[src/rtl/alu_pkg.sv]
// ---------------------------------------------------------------------------
// alu_pkg
//  Shared types and constants for the ALU result stage.
//  Contents:
//   N, RDW        datapath width and destination-register tag width
//   alu_op_e      ALUControl encodings
//   alu_flags_t   {neg, ovf, zero} flag bundle (same bit order as status)
//   alu_res_t     one entry of the result stage (result, flags, tag, dbz, illegal)
//   is_div_op()   true for operations that divide by operand B
// ---------------------------------------------------------------------------
`timescale 1ns/1ps

package alu_pkg;

   localparam int N   = 19;
   localparam int RDW = 4;

   typedef enum logic [2:0] {
      ALU_SUM  = 3'd0,
      ALU_RES  = 3'd1,
      ALU_MULT = 3'd2,
      ALU_DIV  = 3'd3,
      ALU_MOD  = 3'd4,
      ALU_CLI  = 3'd5
   } alu_op_e;

   typedef struct packed {
      logic neg;
      logic ovf;
      logic zero;
   } alu_flags_t;

   typedef struct packed {
      logic [N-1:0]   result;
      alu_flags_t     flags;
      logic [RDW-1:0] rd;
      logic           dbz;
      logic           illegal;
   } alu_res_t;

   function automatic logic is_div_op(input logic [2:0] op);
      return (op == ALU_DIV) || (op == ALU_MOD);
   endfunction

endpackage

[src/rtl/alu_skid_buf.sv]
// ---------------------------------------------------------------------------
// alu_skid_buf
//  Generic 2-entry valid/ready skid buffer. Data lands in the main register
//  (which drives the outputs); when main is stalled an arriving word is parked
//  in the skid register. in_ready is registered, so there is no combinational
//  path from out_ready back to in_ready.
//  Parameters:
//   T          payload type
//  Ports:
//   clk        rising-edge clock
//   rst_n      asynchronous active-low reset, empties both entries
//   in_valid   upstream word valid
//   in_ready   buffer can accept (registered, = skid entry empty)
//   in_data    upstream payload
//   out_valid  main entry holds a word
//   out_ready  downstream accepts
//   out_data   main entry payload (held stable while stalled)
// ---------------------------------------------------------------------------
`timescale 1ns/1ps

module alu_skid_buf #(
   parameter type T = logic [7:0]
) (
   input  logic clk,
   input  logic rst_n,
   input  logic in_valid,
   output logic in_ready,
   input  T     in_data,
   output logic out_valid,
   input  logic out_ready,
   output T     out_data
);

   logic main_valid_q, main_valid_d;
   logic skid_valid_q, skid_valid_d;
   logic ready_q, ready_d;
   T     main_data_q, main_data_d;
   T     skid_data_q, skid_data_d;

   logic push;
   logic pop;

   assign push = in_valid & ready_q;
   assign pop  = main_valid_q & out_ready;

   // A push can only happen while skid is empty, so when draining a full
   // buffer the skid word simply moves to main and nothing new arrives.
   always_comb begin
      main_valid_d = main_valid_q;
      main_data_d  = main_data_q;
      skid_valid_d = skid_valid_q;
      skid_data_d  = skid_data_q;
      if (pop) begin
         if (skid_valid_q) begin
            main_data_d  = skid_data_q;
            skid_valid_d = 1'b0;
         end else begin
            main_valid_d = push;
            if (push) begin
               main_data_d = in_data;
            end
         end
      end else if (push) begin
         if (main_valid_q) begin
            skid_valid_d = 1'b1;
            skid_data_d  = in_data;
         end else begin
            main_valid_d = 1'b1;
            main_data_d  = in_data;
         end
      end
      ready_d = ~skid_valid_d;
   end

   always_ff @(posedge clk or negedge rst_n) begin
      if (!rst_n) begin
         main_valid_q <= 1'b0;
         skid_valid_q <= 1'b0;
         ready_q      <= 1'b0;
         main_data_q  <= '0;
         skid_data_q  <= '0;
      end else begin
         main_valid_q <= main_valid_d;
         skid_valid_q <= skid_valid_d;
         ready_q      <= ready_d;
         main_data_q  <= main_data_d;
         skid_data_q  <= skid_data_d;
      end
   end

   assign in_ready  = ready_q;
   assign out_valid = main_valid_q;
   assign out_data  = main_data_q;

endmodule

[src/rtl/alu_result_stage.sv]
// ---------------------------------------------------------------------------
// alu_result_stage
//  Registers the ALU result and Z/O/N flags behind a 2-entry skid buffer so
//  writeback back-pressure never reaches ALU timing. DIV/MOD by zero and
//  illegal opcodes are sanitised on capture. status holds {neg,ovf,zero} of
//  the last committed op.
//  Configuration macro:
//   ALU_STICKY_OVF_EN  adds sticky_ovf (OR of committed ovf since sticky_clr);
//                      when undefined sticky_ovf is 0 and sticky_clr is ignored.
//  Ports:
//   clk, rst_n                         clock, async active-low reset
//   in_valid/in_ready                  ALU side handshake
//   in_op, in_b                        opcode and divisor for sanitising
//   in_result, in_zero/ovf/neg, in_rd  ALU result, flags, destination tag
//   out_valid/out_ready                writeback side handshake
//   out_result, out_zero/ovf/neg       registered result and flags
//   out_rd, out_dbz, out_illegal       tag, divide-by-zero and illegal-op marks
//   status                             {neg,ovf,zero} of last commit
//   sticky_clr, sticky_ovf             sticky overflow control/status
// ---------------------------------------------------------------------------
`timescale 1ns/1ps

module alu_result_stage
   import alu_pkg::*;
(
   input  logic           clk,
   input  logic           rst_n,
   input  logic           in_valid,
   output logic           in_ready,
   input  logic [2:0]     in_op,
   input  logic [N-1:0]   in_b,
   input  logic [N-1:0]   in_result,
   input  logic           in_zero,
   input  logic           in_ovf,
   input  logic           in_neg,
   input  logic [RDW-1:0] in_rd,
   output logic           out_valid,
   input  logic           out_ready,
   output logic [N-1:0]   out_result,
   output logic           out_zero,
   output logic           out_ovf,
   output logic           out_neg,
   output logic [RDW-1:0] out_rd,
   output logic           out_dbz,
   output logic           out_illegal,
   output logic [2:0]     status,
   input  logic           sticky_clr,
   output logic           sticky_ovf
);

   alu_res_t   cap;
   alu_res_t   res;
   alu_flags_t status_q, status_d;
   logic       commit;

   // Illegal opcodes take priority; they never divide, so the two cases
   // cannot overlap anyway.
   always_comb begin
      cap         = '0;
      cap.rd      = in_rd;
      if (in_op[2:1] == 2'b11) begin
         cap.result     = '0;
         cap.flags.zero = 1'b1;
         cap.illegal    = 1'b1;
      end else if (is_div_op(in_op) && (in_b == '0)) begin
         cap.result     = '1;
         cap.flags.neg  = 1'b1;
         cap.flags.ovf  = 1'b1;
         cap.dbz        = 1'b1;
      end else begin
         cap.result     = in_result;
         cap.flags.neg  = in_neg;
         cap.flags.ovf  = in_ovf;
         cap.flags.zero = in_zero;
      end
   end

   alu_skid_buf #(
      .T (alu_res_t)
   ) u_skid (
      .clk       (clk),
      .rst_n     (rst_n),
      .in_valid  (in_valid),
      .in_ready  (in_ready),
      .in_data   (cap),
      .out_valid (out_valid),
      .out_ready (out_ready),
      .out_data  (res)
   );

   assign commit = out_valid & out_ready;

   always_comb begin
      status_d = status_q;
      if (commit) begin
         status_d = res.flags;
      end
   end

   always_ff @(posedge clk or negedge rst_n) begin
      if (!rst_n) begin
         status_q <= '0;
      end else begin
         status_q <= status_d;
      end
   end

`ifdef ALU_STICKY_OVF_EN
   logic sticky_ovf_q, sticky_ovf_d;

   // Set wins over clear when both happen in the same cycle.
   always_comb begin
      sticky_ovf_d = (sticky_ovf_q & ~sticky_clr) | (commit & res.flags.ovf);
   end

   always_ff @(posedge clk or negedge rst_n) begin
      if (!rst_n) begin
         sticky_ovf_q <= 1'b0;
      end else begin
         sticky_ovf_q <= sticky_ovf_d;
      end
   end

   assign sticky_ovf = sticky_ovf_q;
`else
   logic unused_sticky_clr;
   assign unused_sticky_clr = sticky_clr;
   assign sticky_ovf        = 1'b0;
`endif

   assign out_result  = res.result;
   assign out_zero    = res.flags.zero;
   assign out_ovf     = res.flags.ovf;
   assign out_neg     = res.flags.neg;
   assign out_rd      = res.rd;
   assign out_dbz     = res.dbz;
   assign out_illegal = res.illegal;
   assign status      = status_q;

endmodule
[config.mk]
export PLATFORM = ihp-sg13g2
export DESIGN_NAME = alu_result_stage
export DESIGN_NICKNAME = d
export VERILOG_FILES = /design/src/rtl/alu_pkg.sv /design/src/rtl/alu_skid_buf.sv /design/src/rtl/alu_result_stage.sv
export SDC_FILE = /design/constraint.sdc
export NUM_CORES = 1
export LEC_CHECK = 0
export BUFFER_PORTS_ARGS = -buffer_cell sg13g2_buf_2
export CORE_AREA = 24 24 151 154
export DETAILED_ROUTE_END_ITERATION = 8
export DIE_AREA = 0 0 175 178
export PLACE_DENSITY = 0.6
export SLEW_MARGIN = 0
export SYNTH_ARGS = -nofsm -noshare
export SYNTH_HDL_FRONTEND = slang
export SYNTH_HIERARCHICAL = 1
export SYNTH_SLANG_ARGS = --single-unit
[constraint.sdc]
create_clock -name clk -period 2.9 [get_ports clk]
set_clock_uncertainty 0.15 [all_clocks]
set_input_delay 0.29 -clock clk [delete_from_list [all_inputs] [get_ports clk]]
set_output_delay 0.29 -clock clk [all_outputs]
set_load 0.02 [all_outputs]
==> metrics.md, run 1 <==
| Metric | Value |
|---|---|
| Clk sink count | 62 |
| Largest net degree at the start of global routing | 17 |
| CTS max path bufs | 2 |
| Final worst-path cycle share | 0.546 |
| Slew headroom | 0.895 |
| Worst skew pair latency | 0.34 ns |
| Crit-path max FO | 8 |
| Final std cells w/o fill | 396 |
| Total number of vias | 2277 |
| WHS Endpoint | u_skid/out_valid |
| FF-to-FF setup slack | 1.32 ns |
| Layout fillers | 974 |
| Synth cell types | 24 |
| Reg clk slew, reported paths | 0.03 ns |
| Worst setup EP type | flip-flop |
| Hold Path Depth | 3 |
| Pins over their fanout limit | 1 |
| Max-cap check violation count | 0 |
| Clock root cell | buf_4 |
| N_diodes | 0 |
| RSZ-0062 raised after global routing | no |
| Synth area leader | dfrbpq_1 |
| Static Leak | 613 nW |
| Post-Syn Area | 5490 µm² |
| First-pass GRT wire length | 17.6 mm |
| Pre-CTS setup slack | 1.07 ns |
| FF-to-FF End | u_skid/skid_data_q[21] |
| Placer Congestion | 0.508 |
| Net count, final | 449 |
| Layout area overhead | 21.0% |
| CTS tree | built |
| Final core utilization | 0.420 |
| DRT antenna net count | 0 |
| Synthesized netlist cell count | 276 |
| Initial antenna violation count | 0 |
| Die ar. | 31200 µm² |
| Rows | 33 |
| Congestion Overflow GR | 0 |
| Post_cts resized | 0 |
| R2r startpoint | u_skid/out_valid |
| Detailed Route Iter0 Violations | 81 |
| Chip height | 178 µm |
| Critical path arrival | 1.65 ns |
| Total Wirelength | 11.6 mm |
| Worst hold start | in_valid |
| Share of cells above drive strength 1 | 0.265 |
| Max VDD drop | 5050 µV |
| WP data required | 2.96 ns |
| Tap Count | 0 |
| Final setup viols | 0 |
| Top cell type's share of synthesized area | 0.553 |
| # port buffers | 84 |
| Comb pwr share | 0.247 |
| H-tree levels | 4 |
| Hpwl dp | 9.17 mm |
| DR pass1 iterations | 4 |
| Post-route minimum period | 1.58 ns |
| PD cells | 501 nW/µm² |
| CTS Buf Count | 17 |
| WL per Instance | 29.3 µm |
| Max Fclk | 0.632 GHz |
| Final worst slack | 1.32 ns |
| I/O Pins | 87 |
| Clock power frac | 0.199 |
| Mapped Avg Cell Area | 19.9 µm² |
| Sequential area share after synthesis | 0.553 |
| Failing checks | fanout limit |
| Slew @ Worst Pin | 0.264 ns |
| Seq cells post-synth | 62 |
| Post-DR vias/cell | 5.75 |
| Int Pwr | 2.52 mW |
| Placeable Area | 15800 µm² |
| Total global-route track usage | 0.0516 |
| Vias in the first global route | 2538 |
| Slew Viols, Final | 0 |
| Switching power | 0.806 mW |
| Hold Buf Count CTS | 3 |
| Ranking of synthesized cells by area | dfrbpq_1 (55%), mux2_1 (12%), a21oi_1 (8.9%) |
| Fin. Hold Viols | 0 |
| Critical path type | flip-flop to flip-flop |
| Sequential power share | 0.555 |
| Startpoint Class | flip-flop |
| Sw Ratio | 0.242 |
| Placed instance count | 373 |
| R2R depth | 5 |
| Initial core utilization | 0.347 |
| Post-CTS Setup Bufs | 0 |
| Net Count, Synth | 329 |
| Outcome | finished with violations |
| Fin Setup TNS | 0 ns |
| HP Class | input pin to flip-flop |
| Synth warnings | 4 |
| Die Wd | 175 µm |
| DRC viols | 0 |
==> how the worst max path moves through the flow <==
| stage | endpoint | cells past startpoint | from |
|---|---|---|---|
| floorplan | u_skid/out_data[25] | 8 | in_b[12] |
| global placement | u_skid/out_data[9] | 9 | in_b[12] |
| detailed placement | u_skid/out_data[9] | 9 | in_b[12] |
| CTS | u_skid/skid_data_q[21] | 5 | u_skid/out_valid |
| global route | u_skid/skid_data_q[21] | 5 | u_skid/out_valid |
| finish | u_skid/skid_data_q[21] | 5 | u_skid/out_valid |
==> layout make-up <==
| class | instances | area, µm² | area share |
|---|---|---|---|
| timing repair buffer | 122 | 1070 | 0.162 |
| clock inverter | 2 | 10.9 | 0.00164 |
| clock buffer | 17 | 392 | 0.0590 |
| tie | 1 | 7.26 | 0.00109 |
| multi-input combinational | 188 | 2100 | 0.316 |
| sequential | 62 | 3040 | 0.458 |
| inverter | 4 | 21.8 | 0.00328 |
==> cells in the final DEF (no fill, tap or decap) <==
| cell | n |
|---|---|
| buf_2 | 84 |
| dfrbpq_1 | 62 |
| a21oi_1 | 54 |
| mux2_1 | 35 |
| buf_1 | 34 |
| nor2_1 | 28 |
| and2_1 | 26 |
| a21o_1 | 22 |
| buf_8 | 16 |
| nand2_1 | 6 |
| inv_1 | 6 |
| dlygate4sd3_1 | 4 |
| nand3_1 | 3 |
| nor4_1 | 2 |
| o21ai_1 | 2 |
| nor4_2 | 2 |
| and4_1 | 2 |
| nor2b_2 | 2 |
| nand2b_1 | 1 |
| nand3b_1 | 1 |
| nor3_1 | 1 |
| tielo | 1 |
| buf_4 | 1 |
| and3_1 | 1 |
==> routing by layer <==
metal	global-route usage	share of wire	routed length (µm)
Metal2	0.132	0.57	6600
Metal3	0.0805	0.43	4970
Metal4	0	0.0020	23
Metal5	0	0	0
==> through the flow <==
stage | power [mW] | hold slack, ns | instance area [µm²]
after floorplan | 2.37 | 0.148 | 5490
after global placement | 2.67 | 0.141 | 6170
after detailed placement | 2.69 | 0.143 | 6170
after CTS | 3.36 | 0.0112 | 6620
after global routing | 3.50 | 0.0243 | 6640
final | 3.33 | 0.0402 | 6640
==> cell usage after synthesis <==
cell      number
a21o_1        22
a21oi_1       54
and2_1        26
and3_1         1
and4_1         2
buf_1          4
buf_16         3
buf_2         11
buf_4          1
buf_8          2
dfrbpq_1      62
inv_1          4
mux2_1        35
nand2_1        6
nand2b_1       1
nand3_1        3
nand3b_1       1
nor2_1        28
nor2b_2        2
nor3_1         1
nor4_1         2
nor4_2         2
o21ai_1        2
tielo          1
==> critical path: stages, from the launching register on <==
cell      delay [ns]
dfrbpq_1        0.25
nor2b_2         0.16
nor2b_2         0.23
buf_1           0.22
buf_1           0.24
mux2_1          0.21
==> power by group through the flow <==
stage / clock network, mW / logic (mW) / registers, mW
6_report: 0.661 / 0.821 / 1.85
4_1_cts: 0.673 / 0.841 / 1.85
5_1_grt: 0.714 / 0.908 / 1.88
3_5_place_dp: 0 / 0.833 / 1.86
2_1_floorplan: 0 / 0.417 / 1.96
3_3_place_gp: 0 / 0.822 / 1.85
==> sequential cells by signal (all words and copies together) (netlist names) <==
name	flops
u_skid/out_valid	1
u_skid/skid_data_q	28
u_skid/out_data	28
status	3
u_skid/skid_valid_q	1
u_skid/in_ready	1
==> cells by family (layout without fill, tap and decap cells) <==
group | count (synthesis) | after routing | share of synthesized area
AOI/OAI and AO/OA | 78 | 78 | 0.143
and+or+nand+nor | 75 | 75 | 0.123
buffers and inverters | 25 | 145 | 0.0635
muxes | 35 | 35 | 0.116
DFF | 62 | 62 | 0.553
other | 1 | 1 | 0.00132
No activity file was read; power rests on OpenSTA's default activity.
==> run 2, diff against run 1 <==
Clock period 2.9 ns to 1.6 ns, I/O delays scaled along.
==> metrics.md, run 2 (synthesis gave the netlist of run 1 again) <==
| Metric | Value |
|---|---|
| Outcome | finished with violations |
| Failing checks | fanout limit |
| Final worst slack | 0.108 ns (-1.21 ns) |
| Initial antenna violation count | 0 (unchanged) |
| Pre-CTS setup slack | 0.0343 ns (-1.03 ns) |
| Switching power | 1.47 mW (+82%) |
| Layout area overhead | 31.2% |
| Max-cap check violation count | 0 (unchanged) |
| Rows | 33 (unchanged) |
| Total global-route track usage | 0.0529 (+0.00129) |
| Final setup viols | 0 (unchanged) |
| Max VDD drop | 9760 µV (+93%) |
| Worst setup EP type | flip-flop |
| Die ar. | 31200 µm² (unchanged) |
| Sw Ratio | 0.241 (-0.00162) |
| Slew headroom | 0.884 (-0.0110) |
| Share of cells above drive strength 1 | 0.256 (-0.00880) |
| DRT antenna net count | 0 (unchanged) |
| Post-DR vias/cell | 5.62 (-2.2%) |
| Max Fclk | 0.670 GHz |
| Die Wd | 175 µm (unchanged) |
| Pins over their fanout limit | 1 (unchanged) |
| Layout fillers | 957 (-1.7%) |
| Largest net degree at the start of global routing | 17 (unchanged) |
| Clock power frac | 0.196 (-0.003) |
| CP endpoint | u_skid/out_data[22] |
| Initial core utilization | 0.347 (unchanged) |
| WL per Instance | 27.1 µm (-7.4%) |
| N_diodes | 0 (unchanged) |
| Post-CTS Setup Bufs | 0 (unchanged) |
| DRC viols | 0 (unchanged) |
| First-pass GRT wire length | 18.3 mm (+3.9%) |
| Post-route minimum period | 1.49 ns |
| Static Leak | 586 nW (-4.5%) |
| Sequential power share | 0.548 (-0.007) |
| Detailed Route Iter0 Violations | 81 (unchanged) |
| # port buffers | 84 (unchanged) |
| Clk sink count | 62 (unchanged) |
| Critical path arrival | 1.54 ns (-0.11 ns) |
| CTS max path bufs | 2 (unchanged) |
| Final worst-path cycle share | 0.932 |
| RSZ-0062 raised after global routing | no |
| Most frequent cells in the layout | buf_2 (87), dfrbpq_1 (62), a21oi_1 (54) |
| Startpoint Class | input pin |
| I/O Pins | 87 (unchanged) |
| Net count, final | 486 (+8.2%) |
| HP Class | input pin to flip-flop |
| DR pass1 iterations | 4 (unchanged) |
| Crit-path max FO | 8 (unchanged) |
| Most common cell after layout, fill and taps aside | buf_2 |
| Final core utilization | 0.456 (+0.0356) |
| Placer Congestion | 0.509 (+0.26%) |
| FF-to-FF End | u_skid/skid_data_q[13] |
| Reg clk slew, reported paths | 0.03 ns (about the same) |
| FF-to-FF setup slack | 0.25 ns (-1.07 ns) |
| R2r startpoint | u_skid/out_valid |
| Fin. Hold Viols | 0 (unchanged) |
| Critical path type | input pin to flip-flop |
| Vias in the first global route | 2726 (+7.4%) |
| Tap Count | 0 (unchanged) |
| Fin Setup TNS | 0 ns (unchanged) |
| Total Wirelength | 11.7 mm (+1.3%) |
| Placeable Area | 15800 µm² (unchanged) |
| R2R depth | 5 (unchanged) |
| Clock root cell | buf_4 |
| PD cells | 847 nW/µm² (+69%) |
| WP data required | 1.65 ns (-1.31 ns) |
| CTS Buf Count | 17 (unchanged) |
| Slew @ Worst Pin | 0.292 ns (+0.0276 ns) |
| Congestion Overflow GR | 0 (unchanged) |
| Worst skew pair latency | 0.33 ns (about the same) |
| Hpwl dp | 9.17 mm (about the same) |
| Comb pwr share | 0.256 (+0.009) |
| CTS tree | built |
| CP startpoint | in_b[15] |
| H-tree levels | 4 (unchanged) |
| Chip height | 178 µm (unchanged) |
| Total number of vias | 2435 (+6.9%) |
| Slew Viols, Final | 0 (unchanged) |
| Int Pwr | 4.63 mW (+84%) |
## run 2: power groups by stage
| stage | logic (mW) | clock network [mW] | registers (mW) |
|---|---|---|---|
| final | 1.56 | 1.19 | 3.34 |
| after global placement | 1.52 | 0 | 3.35 |
| after detailed placement | 1.54 | 0 | 3.37 |
| after global routing | 1.74 | 1.29 | 3.41 |
| after floorplan | 0.755 | 0 | 3.55 |
| after CTS | 1.61 | 1.22 | 3.35 |
## run 2: how the worst min path moves through the flow
stage                         from               endpoint  slack [ns]  depth (start not counted)
2_1_floorplan                rst_n              status[0]        0.11                          0
3_3_place_gp   u_skid/out_data[17]    u_skid/out_data[17]        0.14                          2
3_5_place_dp   u_skid/out_data[20]    u_skid/out_data[20]        0.14                          2
4_1_cts                    in_b[9]  u_skid/skid_data_q[1]       0.003                          5
5_1_grt                    in_b[7]  u_skid/skid_data_q[1]        0.02                          5
6_report                   in_b[9]  u_skid/skid_data_q[1]        0.01                          5
## run 2: area by class of cell
cell class / instances / area, µm² / share of cell area
Clock inverter: 2 / 10.9 / 0.00151
Tie cell: 1 / 7.26 / 0.00101
Multi-Input combinational cell: 188 / 2100 / 0.291
Clock buffer: 17 / 392 / 0.0544
Timing Repair Buffer: 159 / 1630 / 0.227
Sequential cell: 62 / 3040 / 0.422
Inverter: 4 / 21.8 / 0.00302
## run 2: timing repair
item,4_1_cts,5_1_grt
endpoints found under the setup margin,0,14
hold buffers,32,0
resized for setup,0,1
hold endpoints to repair,38,0
## run 2: routing by layer
metal | global-route usage | routed length (µm) | share of wire | vias to the layer above
Metal5 | 0 | 0 | 0 | -
Metal2 | 0.131 | 6520 | 0.56 | 1110
Metal4 | 0 | 63 | 0.0054 | 0
Metal1 | - | - | - | 1315
Metal3 | 0.0855 | 5160 | 0.44 | 10
## run 2: metrics by stage
stage | hold slack [ns] | area (µm²) | power, mW | std cells
final | 0.0118 | 7200 | 6.10 | 433
after global routing | 0.0211 | 7200 | 6.44 | 433
after CTS | 0.00349 | 7200 | 6.18 | 433
after detailed placement | 0.144 | 6270 | 4.91 | 382
after global placement | 0.141 | 6270 | 4.87 | 382
after floorplan | 0.107 | 5490 | 4.30 | 276
## run 2: worst max-delay path, stage by stage
cell	delay [ns]
dlygate4sd3_1	0.36
buf_2	0.08
nor4_2	0.12
and4_1	0.17
and4_2	0.29
buf_1	0.12
a21o_1	0.10
a21oi_1	0.07
a21oi_1	0.09
==> run 3, diff against run 2 <==
Settings changed: HOLD_SLACK_MARGIN from default to 0.06.
==> metrics.md, run 3 (synthesis gave the netlist of run 1 again) <==
| Metric | Value |
|---|---|
| Outcome | finished with violations |
| Failing checks | fanout limit |
| WP data required | 1.65 ns (about the same) |
| Slew headroom | 0.879 (-0.00476) |
| Startpoint Class | input pin |
| Initial antenna violation count | 0 (unchanged) |
| Final worst slack | 0.0888 ns (-0.0196 ns) |
| Static Leak | 582 nW (-0.76%) |
| Die Wd | 175 µm (unchanged) |
| HP Class | input pin to flip-flop |
| Sw Ratio | 0.241 (+0.000575) |
| Hpwl dp | 9.17 mm (unchanged) |
| DRC viols | 0 (unchanged) |
| Fin Setup TNS | 0 ns (unchanged) |
| Critical path arrival | 1.56 ns (+0.02 ns) |
| I/O Pins | 87 (unchanged) |
| Share of cells above drive strength 1 | 0.253 (-0.00296) |
| CTS Buf Count | 17 (unchanged) |
| Slew Viols, Final | 0 (unchanged) |
| Layout area overhead | 33.9% |
| Chip height | 178 µm (unchanged) |
| Multi-input logic area | 2100 µm² (+0.35%) |
| Net count, final | 495 (+1.9%) |
| Final core utilization | 0.465 (+0.00918) |
| Most frequent cells in the layout | buf_2 (87), dfrbpq_1 (62), a21oi_1 (54) |
| Comb pwr share | 0.258 (+0.002) |
| Largest net degree at the start of global routing | 17 (unchanged) |
| Pins over their fanout limit | 1 (unchanged) |
| PD cells | 833 nW/µm² (-1.7%) |
| Post-DR vias/cell | 5.74 (+2.1%) |
| Initial core utilization | 0.347 (unchanged) |
| First-pass GRT wire length | 18.8 mm (+2.8%) |
| Pre-CTS setup slack | 0.0343 ns (unchanged) |
| Post-route minimum period | 1.51 ns (+0.0196 ns) |
| Crit-path max FO | 8 (unchanged) |
| Layout fillers | 939 (-1.9%) |
| Worst hold margin | 0.0910 ns (+0.0791 ns) |
| CTS tree | built |
| Die ar. | 31200 µm² (unchanged) |
| Max-cap check violation count | 0 (unchanged) |
| Max Fclk | 0.662 GHz (-1.3%) |
| Placer Congestion | 0.509 (unchanged) |
| # port buffers | 84 (unchanged) |
| Critical path type | input pin to flip-flop |
| Sequential power share | 0.547 (about the same) |
| Slew @ Worst Pin | 0.304 ns (+0.0119 ns) |
| Rows | 33 (unchanged) |
| Worst setup EP type | flip-flop |
| Clock root cell | buf_4 |
| Tap Count | 0 (unchanged) |
| Final setup viols | 0 (unchanged) |
| R2r startpoint | u_skid/out_valid |
| RSZ-0062 raised after global routing | no |
| Vias in the first global route | 2762 (+1.3%) |
| DRT antenna net count | 0 (unchanged) |
| Clock power frac | 0.195 (about the same) |
| Congestion Overflow GR | 0 (unchanged) |
| Placeable Area | 15800 µm² (unchanged) |
| CTS max path bufs | 2 (unchanged) |
| Max VDD drop | 9800 µV (+0.41%) |
| H-tree levels | 4 (unchanged) |
| WL per Instance | 27.7 µm (+2.1%) |
| Worst hold start | in_op[1] |
| Clk sink count | 62 (unchanged) |
| N_diodes | 0 (unchanged) |
| Worst skew pair latency | 0.33 ns (about the same) |
| Reg clk slew, reported paths | 0.03 ns (about the same) |
| Register area | 3040 µm² (unchanged) |
| Int Pwr | 4.64 mW (+0.19%) |
| Total number of vias | 2539 (+4.3%) |
| Switching power | 1.48 mW (+0.51%) |
| Most common cell after layout, fill and taps aside | buf_2 |
| Total Wirelength | 12.2 mm (+4.2%) |
| CP startpoint | in_b[18] |
| DR pass1 iterations | 4 (unchanged) |
| Final worst-path cycle share | 0.944 (+0.0122) |
| Detailed Route Iter0 Violations | 109 (+35%) |
| Fin. Hold Viols | 0 (unchanged) |
| Total global-route track usage | 0.0547 (+0.00186) |
==> run 3: cell count changes in the layout (fill, tap and decap cells not counted) <==
cell           previous run  this run
dlygate4sd3_1            32        40
nor3_2                    0         1
nor3_1                    1         0
buf_1                    38        39
==> run 3: path summary, 6_finish.rpt <==
check	cells after the start	to	slack, ns
max in group asynchronous	4	u_skid/skid_data_q[20]	0.59
min in group asynchronous	2	u_skid/skid_data_q[13]	0.27
max	9	u_skid/out_data[22]	0.09
min reg2reg	2	u_skid/out_data[3]	0.15
min	5	u_skid/skid_data_q[1]	0.09
max reg2reg	5	u_skid/skid_data_q[13]	0.25
==> run 3: per-stage QoR <==
step	power, mW	area, µm²	std cells
6_report	6.12	7350	442
5_1_grt	6.45	7350	442
4_1_cts	6.19	7330	441
3_5_place_dp	4.91	6270	382
3_3_place_gp	4.87	6270	382
2_1_floorplan	4.30	5490	276
==> run 3: cell type report <==
type	count	share of cell area
tie cells	1	0.000988
clock inverters	2	0.00148
repair buffers	168	0.241
inverters	4	0.00296
flip-flops and latches	62	0.413
multi-input cells	188	0.286
clock buffers	17	0.0533
==> run 3: routing by layer <==
| metal | vias to the layer above | wire length [µm] | global-route usage |
|---|---|---|---|
| Metal5 | - | 0 | 0 |
| Metal4 | 0 | 171 | 0 |
| Metal3 | 36 | 5270 | 0.0861 |
| Metal2 | 1167 | 6800 | 0.139 |
| Metal1 | 1336 | - | - |
==> run 3: power groups by stage <==
stage	logic (mW)	clock network, mW	registers [mW]
2_1_floorplan	0.755	0	3.55
3_3_place_gp	1.52	0	3.35
3_5_place_dp	1.54	0	3.37
4_1_cts	1.62	1.22	3.35
5_1_grt	1.75	1.29	3.41
6_report	1.58	1.20	3.34
==> run 3: repair_timing <==
item                                    4_1_cts  5_1_grt
hold endpoints to repair                     67        0
hold buffers                                 40        0
setup buffers                                 0        1
endpoints found under the setup margin        0       23
resized for setup                             0        2
==> run 3: critical path, cell delays in order <==
cell and delay, ns:
dlygate4sd3_1 0.37, buf_2 0.09, nor4_2 0.10, and4_1 0.17
and4_2 0.29, buf_1 0.12, a21o_1 0.10, a21oi_1 0.07
a21oi_1 0.09
